<file path="config.mk">
export PLATFORM = ihp-sg13g2
export DESIGN_NAME = gcd_engine
export DESIGN_NICKNAME = d
export VERILOG_FILES = /design/src/rtl/gcd_pkg.sv /design/src/rtl/gcd_engine_dp.sv /design/src/rtl/gcd_engine.sv
export SDC_FILE = /design/constraint.sdc
export NUM_CORES = 1
export LEC_CHECK = 0
export BUFFER_PORTS_ARGS = -buffer_cell sg13g2_buf_2
export CORE_MARGIN = 25
export CORE_UTILIZATION = 40
export CTS_CLUSTER_DIAMETER = 80
export CTS_CLUSTER_SIZE = 8
export DETAILED_ROUTE_END_ITERATION = 16
export GPL_TIMING_DRIVEN = 0
export HOLD_SLACK_MARGIN = 0.06
export REMOVE_ABC_BUFFERS = 1
export SYNTH_ARGS = -nofsm -noshare
export SYNTH_HDL_FRONTEND = slang
export SYNTH_SLANG_ARGS = --single-unit
</file>
<file path="constraint.sdc">
create_clock -name clk -period 2.5 [get_ports clk]
set_clock_uncertainty 0.1 [all_clocks]
set_input_delay 0.375 -clock clk [delete_from_list [all_inputs] [get_ports clk]]
set_output_delay 0.375 -clock clk [all_outputs]
set_load 0.01 [all_outputs]
</file>
<file path="src/rtl/gcd_pkg.sv">
// rtl/gcd_pkg.sv - shared constants, types and helpers for the GCD engine
//
// Purpose:
//   State encoding of the control FSM, the datapath operation selector,
//   the default operand width and the iteration-counter width derivation.
//   Imported by gcd_engine and gcd_engine_dp.
package gcd_pkg;

  // Default operand/result width in bits.
  localparam int GCD_WIDTH_DEFAULT = 6;

  // Control FSM encoding, kept as plain 2-bit constants.
  localparam logic [1:0] ST_IDLE = 2'd0;
  localparam logic [1:0] ST_CALC = 2'd1;
  localparam logic [1:0] ST_DONE = 2'd2;

  // Operation the control FSM asks the datapath to perform this cycle.
  typedef enum logic [1:0] {
    DP_HOLD = 2'd0,  // keep A, B and the counter
    DP_LOAD = 2'd1,  // A<-a_in, B<-b_in, cnt<-0
    DP_SWAP = 2'd2,  // A<->B, cnt+1
    DP_SUB  = 2'd3   // A<-A-B, cnt+1
  } dp_op_e;

  // Iteration-counter width. The longest run is (2^W-1, 1), which needs
  // 2^W+1 steps, so one bit beyond the operand width is always enough.
  function automatic int gcd_cw(input int width);
    return width + 1;
  endfunction

endpackage

</file>
<file path="src/rtl/gcd_engine_dp.sv">
// rtl/gcd_engine_dp.sv - GCD datapath: A/B registers, swap/subtract mux, compares, counter
//
// Purpose:
//   Executes one operation per cycle as selected by the control FSM and
//   reports the two status flags the FSM branches on.
//
// Ports:
//   clk       in   rising-edge clock
//   rst       in   asynchronous active-high reset
//   op_i      in   operation for this cycle (dp_op_e)
//   a_load_i  in   operand A captured on DP_LOAD
//   b_load_i  in   operand B captured on DP_LOAD
//   a_o       out  current A register (holds the gcd once B reaches 0)
//   cnt_o     out  steps taken since the last load
//   a_lt_b_o  out  A < B (unsigned)
//   b_eq_0_o  out  B == 0
module gcd_engine_dp
  import gcd_pkg::*;
#(
  parameter int WIDTH = GCD_WIDTH_DEFAULT,
  parameter int CW    = gcd_cw(WIDTH)
) (
  input  logic             clk,
  input  logic             rst,
  input  dp_op_e           op_i,
  input  logic [WIDTH-1:0] a_load_i,
  input  logic [WIDTH-1:0] b_load_i,
  output logic [WIDTH-1:0] a_o,
  output logic [CW-1:0]    cnt_o,
  output logic             a_lt_b_o,
  output logic             b_eq_0_o
);

  logic [WIDTH-1:0] a_q, a_d;
  logic [WIDTH-1:0] b_q, b_d;
  logic [CW-1:0]    cnt_q, cnt_d;

  always_comb begin
    a_d   = a_q;
    b_d   = b_q;
    cnt_d = cnt_q;
    case (op_i)
      DP_LOAD: begin
        a_d   = a_load_i;
        b_d   = b_load_i;
        cnt_d = '0;
      end
      DP_SWAP: begin
        a_d   = b_q;
        b_d   = a_q;
        cnt_d = cnt_q + CW'(1);
      end
      DP_SUB: begin
        // Only issued when A >= B, so the difference never wraps.
        a_d   = a_q - b_q;
        cnt_d = cnt_q + CW'(1);
      end
      default: begin
        a_d   = a_q;
        b_d   = b_q;
        cnt_d = cnt_q;
      end
    endcase
  end

  always_ff @(posedge clk or posedge rst) begin
    if (rst) begin
      a_q   <= '0;
      b_q   <= '0;
      cnt_q <= '0;
    end else begin
      a_q   <= a_d;
      b_q   <= b_d;
      cnt_q <= cnt_d;
    end
  end

  assign a_o      = a_q;
  assign cnt_o    = cnt_q;
  assign a_lt_b_o = (a_q < b_q);
  assign b_eq_0_o = (b_q == '0);

endmodule

</file>
<file path="src/rtl/gcd_engine.sv">
// rtl/gcd_engine.sv - self-sequenced swap/subtract GCD engine with valid/ready handshakes
//
// Purpose:
//   Accepts an operand pair, iterates Euclid's swap/subtract method one
//   step per cycle, and presents gcd plus the number of CALC cycles used.
//   A synchronous abort drops a computation in progress.
//
// Ports:
//   clk        in   rising-edge clock
//   rst        in   asynchronous active-high reset
//   in_valid   in   operand pair valid
//   in_ready   out  engine can accept operands (IDLE)
//   a_in       in   operand A
//   b_in       in   operand B
//   abort      in   drop the computation in progress (CALC only)
//   out_valid  out  result valid (DONE)
//   out_ready  in   consumer accepts result
//   gcd        out  result
//   cycles     out  CALC cycles spent on this result
//   busy       out  computation in progress (CALC)
module gcd_engine
  import gcd_pkg::*;
#(
  parameter int WIDTH = GCD_WIDTH_DEFAULT,
  parameter int CW    = gcd_cw(WIDTH)
) (
  input  logic             clk,
  input  logic             rst,
  input  logic             in_valid,
  output logic             in_ready,
  input  logic [WIDTH-1:0] a_in,
  input  logic [WIDTH-1:0] b_in,
  input  logic             abort,
  output logic             out_valid,
  input  logic             out_ready,
  output logic [WIDTH-1:0] gcd,
  output logic [CW-1:0]    cycles,
  output logic             busy
);

  logic [1:0]       state_q, state_d;
  logic [WIDTH-1:0] gcd_q, gcd_d;
  logic [CW-1:0]    cycles_q, cycles_d;

  dp_op_e           dp_op;
  logic [WIDTH-1:0] dp_a;
  logic [CW-1:0]    dp_cnt;
  logic             a_lt_b;
  logic             b_eq_0;

  gcd_engine_dp #(
    .WIDTH (WIDTH),
    .CW    (CW)
  ) u_dp (
    .clk      (clk),
    .rst      (rst),
    .op_i     (dp_op),
    .a_load_i (a_in),
    .b_load_i (b_in),
    .a_o      (dp_a),
    .cnt_o    (dp_cnt),
    .a_lt_b_o (a_lt_b),
    .b_eq_0_o (b_eq_0)
  );

  always_comb begin
    state_d  = state_q;
    gcd_d    = gcd_q;
    cycles_d = cycles_q;
    dp_op    = DP_HOLD;
    case (state_q)
      ST_IDLE: begin
        if (in_valid) begin
          dp_op   = DP_LOAD;
          state_d = ST_CALC;
        end
      end
      ST_CALC: begin
        // Abort beats every other branch and leaves A, B and cnt as they are.
        if (abort) begin
          state_d = ST_IDLE;
        end else if (a_lt_b) begin
          dp_op = DP_SWAP;
        end else if (b_eq_0) begin
          // The terminating cycle itself counts as a CALC cycle.
          gcd_d    = dp_a;
          cycles_d = dp_cnt + CW'(1);
          state_d  = ST_DONE;
        end else begin
          dp_op = DP_SUB;
        end
      end
      ST_DONE: begin
        if (out_ready) begin
          state_d = ST_IDLE;
        end
      end
      default: begin
        state_d = ST_IDLE;
      end
    endcase
  end

  always_ff @(posedge clk or posedge rst) begin
    if (rst) begin
      state_q  <= ST_IDLE;
      gcd_q    <= '0;
      cycles_q <= '0;
    end else begin
      state_q  <= state_d;
      gcd_q    <= gcd_d;
      cycles_q <= cycles_d;
    end
  end

  // Handshake outputs depend on registered state only.
  assign in_ready  = (state_q == ST_IDLE);
  assign out_valid = (state_q == ST_DONE);
  assign busy      = (state_q == ST_CALC);
  assign gcd       = gcd_q;
  assign cycles    = cycles_q;

endmodule

</file>
==> run metrics, run 1 <==
status complete, no violations; antenna violations before repair 0; Post-CTS Hold Fix Bufs 0; f_max 548 MHz; clk sinks 34; minimum clock period 1.82 ns; worst-path maximum fanout 7; r2r endpoint u_dp.b_q[5]; critical path class flop to flop; Post-Synthesis Cell Area 3270 um2; # resized after CTS 0; total negative slack 0 ns; post-synth top area cell dfrbpq_1; Post-DRT Antenna Nets 0; WL/cell 24.6 um; Hold Startpoint gcd[5]; crit-path max cell delay 0.33 ns; Metal4 routed WL 116 um; min-delay worst type flop to flop; Seq cells post-synth 34; CP Cell Sequence nor2b_2 > a221oi_1 > o21ai_1 > a21o_2 > nand3_1 > and2_2 > a21o_1; vias 1551; R2R depth 7; largest net degree at the start of global routing 9; die footprint 19700 um2; Cell Int Power 1.51 mW; layout cell share with drive strength beyond 1 18.3%; drt pass-1 iters 4; final setup fails 0; slowest CP cell nand3_1; Syn-to-layout area delta 15.0%; Comb pwr share 34.4%; final hold slack 0.181 ns; clk root buf buf_4; grt total ovfl 0; Syn Inst Count 208; routed wire length 6450 um; Critical R2R Launch u_dp.b_q[0]; Mean Syn Cell Area 15.7 um2; Diodes inserted 0; die width 140 um; delay-heaviest family, CP simple AND/OR/NAND/NOR gates; CP startpoint kind flop; Final period util 73.0%; largest cells by area after synthesis dfrbpq_1 (51%), o21ai_1 (10%), nand2_1 (6.7%); CTS tree built; Synth warnings 1; DRC viols 0; die height 140 um; static leakage 267 nW; Final Hold Viols 0; final slew viol count 0; Worst VDD drop 2.35 mV; post-synthesis sequential area ratio 50.9%; Final nets 275; CP endpoint kind flop; Metal3 wire length 3080 um; Site Rows 23; count of cell types in the netlist 26; DRT Metal2 WL 3260 um; WP buf/inv 0; sw frac 29.4%; global-route wire length before repair 10200 um; GRT Resource Usage Total 4.74%; commonest non-fill, non-tap cell in the layout o21ai_1; Sequential Power Share 52.7%; Skew-Pair Late Insertion Delay 0.23 ns; flop2flop setup slack 0.68 ns; most frequent cells in the layout o21ai_1 (37), dfrbpq_1 (34), buf_2 (32); setup repair bufs after CTS 0; Final Util 48.2%; IO buf count 32; Worst-Margin Slew 0.361 ns; share of the synthesized area in the top cell type 50.9%; max cap viols 0; clock buffer depth 2; # IOs 33; Via density 5.92; max-fanout violation count 0; Final HPWL DP 5000 um; Psw 0.629 mW; Hold Path Stages 2; GP Congestion 0.497; clock share of power 12.9%; H-tree depth 3; Worst-path clk slew 0.04 ns; vias in the first global route 1623; Initial Util 41.9%; slew margin rel. 85.6%; area of the core 7800 um2; WP data required 2.51 ns; data arrival time of the critical path 1.84 ns; DRT iter0 DRCs 106; total CTS buffers 9; RSZ-0062 raised after global routing no; pwr dens 568 nW/um2; Min-Delay Endpoint gcd[5]; tap cell count 0
-- power groups by stage --
stage	logic (mW)	clock network, mW	registers, mW
final	0.734	0.276	1.13
after global routing	0.831	0.307	1.14
after CTS	0.749	0.283	1.13
after detailed placement	0.744	0	1.14
after global placement	0.717	0	1.13
after floorplan	0.511	0	1.13
-- through the flow --
| stage | std cells | area (um2) | setup slack (ns) | power [mW] |
|---|---|---|---|---|
| 4_1_cts | 262 | 3760 | 0.685 | 2.16 |
| 5_1_grt | 262 | 3760 | 0.512 | 2.28 |
| 2_1_floorplan | 201 | 3200 | 1.04 | 1.65 |
| 3_5_place_dp | 247 | 3600 | 0.627 | 1.88 |
| 3_3_place_gp | 233 | 3490 | 0.635 | 1.85 |
| 6_report | 262 | 3760 | 0.675 | 2.14 |
-- worst max path at each step --
| stage | start | to | cells after the start | slack, ns |
|---|---|---|---|---|
| 5_1_grt | state_q[0] | u_dp.b_q[0] | 7 | 0.51 |
| 4_1_cts | u_dp.b_q[0] | u_dp.b_q[4] | 7 | 0.69 |
| 3_3_place_gp | abort | gcd[2] | 5 | 0.63 |
| 2_1_floorplan | u_dp.b_q[0] | u_dp.b_q[4] | 7 | 1.04 |
| 3_5_place_dp | abort | u_dp.b_q[3] | 7 | 0.63 |
| 6_report | u_dp.b_q[0] | u_dp.b_q[5] | 7 | 0.68 |
-- cells by family after synthesis --
group	share of synthesized area, %
DFF	50.9
AOI/OAI and AO/OA	18.7
muxes	1.11
xor gates and xnor gates	5.77
and+or+nand+nor	19.0
buffers and inverters	4.44
-- layout make-up --
class | count | area (um2)
inverters | 14 | 79.8
flip-flops and latches | 34 | 1670
clock buffers | 9 | 131
multi-input cells | 153 | 1460
fillers | 487 | 4040
repair buffers | 46 | 392
clock inverters | 6 | 32.7
-- cells in the mapped netlist --
master,instances
inv_1,12
xor2_1,1
or2_1,1
mux2_1,2
nor2b_1,7
nor4_1,1
a21o_2,1
a21o_1,8
nand2_1,30
nand2b_1,5
buf_4,2
o21ai_1,37
a22oi_1,1
xnor2_1,12
and2_1,6
or2_2,1
buf_1,5
nor2b_2,1
a221oi_1,4
dfrbpq_1,34
and2_2,1
nor2_2,1
nand3_1,5
nor2_1,18
a21oi_1,10
inv_2,2
-- per-layer routing --
| layer | share of wire, % | GRT usage [%] |
|---|---|---|
| Metal5 | 0 | 0 |
| Metal4 | 1.8 | 0 |
| Metal3 | 48 | 7.97 |
| Metal2 | 50 | 11.4 |
-- flip-flops by register name, indices dropped and copies added (netlist names) --
| signal | flops |
|---|---|
| cycles | 7 |
| gcd | 6 |
| state_q | 2 |
| u_dp.a_o | 6 |
| u_dp.b_q | 6 |
| u_dp.cnt_o | 7 |
-- tightest hold or removal path, cell delays in order, from the launching register on --
cell and delay (ns):
dfrbpq_1 0.18, nand2_1 0.04, o21ai_1 0.04
No activity file was read; power rests on OpenSTA's default activity.
==> run 2, diff against run 1 <==
- ABC_AREA: default -> 1
- clock period: 2.5 -> 1.5 ns (I/O delays scaled with it)
==> run 2 against run 1 <==
  * The run now ends with negative setup slack unresolved
  * Worst hold slack lost 0.090 ns
  * Non-clock buffer count grew 25
  * Via count shrank 0.13%
  * Register-to-register slack lost 0.70 ns
  * Highest routed layer unchanged
==> run metrics, run 2 <==
vias in the first global route 1547 (-4.7%); Worst-Margin Slew 0.244 ns (-0.117 ns); max cap viols 0 (unchanged); clock buffer depth 2 (unchanged); drt pass-1 iters 4 (unchanged); post-synthesis sequential area ratio 52.6% (+1.6 points); clk sinks 34 (unchanged); Metal3 wire length 2900 um (-5.9%); Site Rows 23 (unchanged); minimum clock period 1.52 ns (-0.303 ns); register cell area after layout 1670 um2 (+0.54%); Worst-path clk slew 0.04 ns (about the same); Final period util 101% (+28 points); delay-heaviest family, CP simple AND/OR/NAND/NOR gates; Fill cells 457 (-6.2%); most frequent cells in the layout nand2_1 (39), buf_2 (38), dfrbpq_1 (29); DRT iter0 DRCs 114 (+7.5%); Cell Int Power 2.68 mW (+78%); commonest non-fill, non-tap cell in the layout nand2_1; cell mode on critical path nand2_2; Metal4 routed WL 154 um (+33%); Syn-to-layout area delta 26.8%; slew margin rel. 90.3% (+4.7 points); Synth top cells by count nand2_1 (45), dfrbpq_1 (34), nor2_1 (21), o21ai_1 (17), inv_1 (16); Via density 5.49 (-7.2%); Post-Synthesis Cell Area 3170 um2 (-3.1%); CP startpoint kind flop; die height 139 um (-0.99%); min-delay worst type input pin to flop; CP Cell Sequence inv_4 > nor2_2 > o21ai_1 > nand2_1 > nand2_2 > nand2_2 > nand2_2 > nand2_2 > nand3_1 > buf_4 > a21oi_2 > buf_1 > buf_8 > a22oi_1 > nand2_1; f_max 657 MHz (+20%); DRT Metal2 WL 3630 um (+11%); Worst VDD drop 13.1 mV (+460%); critical path class flop to flop; DRC viols 0 (unchanged); RSZ-0062 raised after global routing yes; Skew-Pair Late Insertion Delay 0.23 ns (about the same); Final nets 295 (+7.3%); Final Hold Viols 0 (unchanged); count of cell types in the netlist 21 (-19%); failing checks negative setup slack; slowest CP cell dfrbpq_2; static leakage 249 nW (-6.7%); CP endpoint kind flop; Diodes inserted 0 (unchanged); # IOs 33 (unchanged); Initial Util 41.3% (-0.62 points); Mean Syn Cell Area 15.8 um2 (+0.83%); Sequential Power Share 49.2% (-3.5 points); data arrival time of the critical path 1.53 ns (-0.31 ns); tap cell count 0 (unchanged); top_reg_cell synth dfrbpq_1; layout cell share with drive strength beyond 1 28.7% (+10 points); Final WS setup -0.0213 ns (-0.697 ns); WL/cell 23.7 um (-3.8%); max-fanout violation count 0 (unchanged); Multi-input gate area 1410 um2 (-3.2%); routed wire length 6680 um (+3.6%); clock share of power 12.0% (-0.9 points); share of the synthesized area in the top cell type 52.6% (+1.6 points); post-synth top area cell dfrbpq_1; final setup fails 4 (+4); Post-DRT Antenna Nets 0 (unchanged); vias 1549 (-0.13%); area of the core 7680 um2 (-1.6%); Final HPWL DP 4720 um (-5.5%); Syn Inst Count 200 (-3.8%); most common cell in the netlist nand2_1; CTS tree built; Psw 1.21 mW (+93%); GRT Resource Usage Total 4.62% (-0.12 points); global-route wire length before repair 9820 um (-4.0%); Synth warnings 1 (unchanged); antenna violations before repair 0 (unchanged); largest cells by area after synthesis dfrbpq_1 (53%), nand2_1 (10%), o21ai_1 (4.9%); Comb pwr share 38.8% (+4.4 points); final slew viol count 0 (unchanged); GP Congestion 0.485 (-2.5%); worst-path maximum fanout 5 (-2); flop2flop setup slack -0.02 ns (-0.70 ns); IO buf count 32 (unchanged); pwr dens 969 nW/um2 (+70%); total CTS buffers 9 (unchanged); die width 139 um (-0.99%); status complete, but fails checks; die footprint 19300 um2 (-2.0%); WP data required 1.51 ns (-1.00 ns); H-tree depth 3 (unchanged); crit-path max cell delay 0.20 ns (-0.13 ns); clk root buf buf_4; grt total ovfl 0 (unchanged); Setup WS pre-CTS -0.402 ns (-1.03 ns); sw frac 31.1% (+1.7 points); Power, Total 3.89 mW (+82%); largest net degree at the start of global routing 9 (unchanged); Post-CTS Hold Fix Bufs 0 (unchanged); Seq cells post-synth 34 (unchanged); WP buf/inv 4 (+4)
[run 2: cell count changes in the layout (fill, tap and decap cells not counted), moves of 7 or more]
cell,before,now
a21oi_1,10,2
o21ai_1,37,17
nand2_2,0,11
buf_1,14,28
a22oi_1,1,8
nand2_1,30,39
a21o_1,8,0
[run 2: per-layer routing]
layer / part of all wire (%) / vias up / GRT usage, %
Metal5: 0 / - / 0
Metal4: 2.3 / 0 / 0.258
Metal3: 43 / 31 / 7.41
Metal2: 54 / 681 / 11.3
Metal1: - / 837 / -
[run 2: path summary, 6_finish.rpt]
| path | cells after the start | end | startpoint |
|---|---|---|---|
| setup reg to reg | 15 | u_dp.b_q[2] | u_dp.b_q[0] |
| min in group asynchronous | 3 | u_dp.b_q[5] | rst |
| setup / recovery | 15 | u_dp.b_q[2] | u_dp.b_q[0] |
| hold reg to reg | 2 | cycles[0] | cycles[0] |
| max in group asynchronous | 4 | gcd[3] | rst |
| hold / removal | 3 | state_q[1] | out_ready |
[run 2: cell type report]
class | instances | share of cell area, %
flip-flops and latches | 34 | 41.7
multi-input cells | 144 | 35.1
repair buffers | 71 | 16.3
clock buffers | 9 | 3.25
inverters | 18 | 2.80
clock inverters | 6 | 0.813
[run 2: cells by family after synthesis]
| logic type | share of synthesized area, % |
|---|---|
| xor gates and xnor gates | 5.95 |
| muxes | 4.58 |
| DFF | 52.6 |
| buffers and inverters | 4.18 |
| AOI/OAI and AO/OA | 8.63 |
| and+or+nand+nor | 24.1 |
[run 2: through the flow]
stage,hold WS (ns),TNS (ns),util (%),instance area (um2),cells
after global routing,0.0802,-1.07,52.3,4020,282
after detailed placement,0.182,-4.49,45.9,3520,241
after CTS,0.0855,0,49.9,3830,268
after floorplan,0.178,0,-,3140,196
after global placement,0.177,-5.23,44.7,3430,228
final,0.0909,-0.0587,52.3,4020,282
[run 2: worst register-to-register path, delay by kind of cell, from the launching register on]
kind | cells | stage delay, ns
and+or+nand+nor | 8 | 0.44
AOI/OAI and AO/OA | 3 | 0.33
buffers and inverters | 4 | 0.33
DFF | 1 | 0.20
[run 2: timing repair]
action,in CTS,in global routing
endpoints found under the setup margin,20,18
resized for setup,12,23
pin swaps,4,9
setup buffers,12,15
endpoints found under the hold margin,0,0
[run 2: power groups by stage]
stage | logic, mW | registers (mW) | clock network (mW)
2_1_floorplan | 0.788 | 1.90 | 0
3_3_place_gp | 1.09 | 1.92 | 0
3_5_place_dp | 1.14 | 1.93 | 0
4_1_cts | 1.28 | 1.92 | 0.479
5_1_grt | 1.67 | 1.95 | 0.521
6_report | 1.51 | 1.92 | 0.466
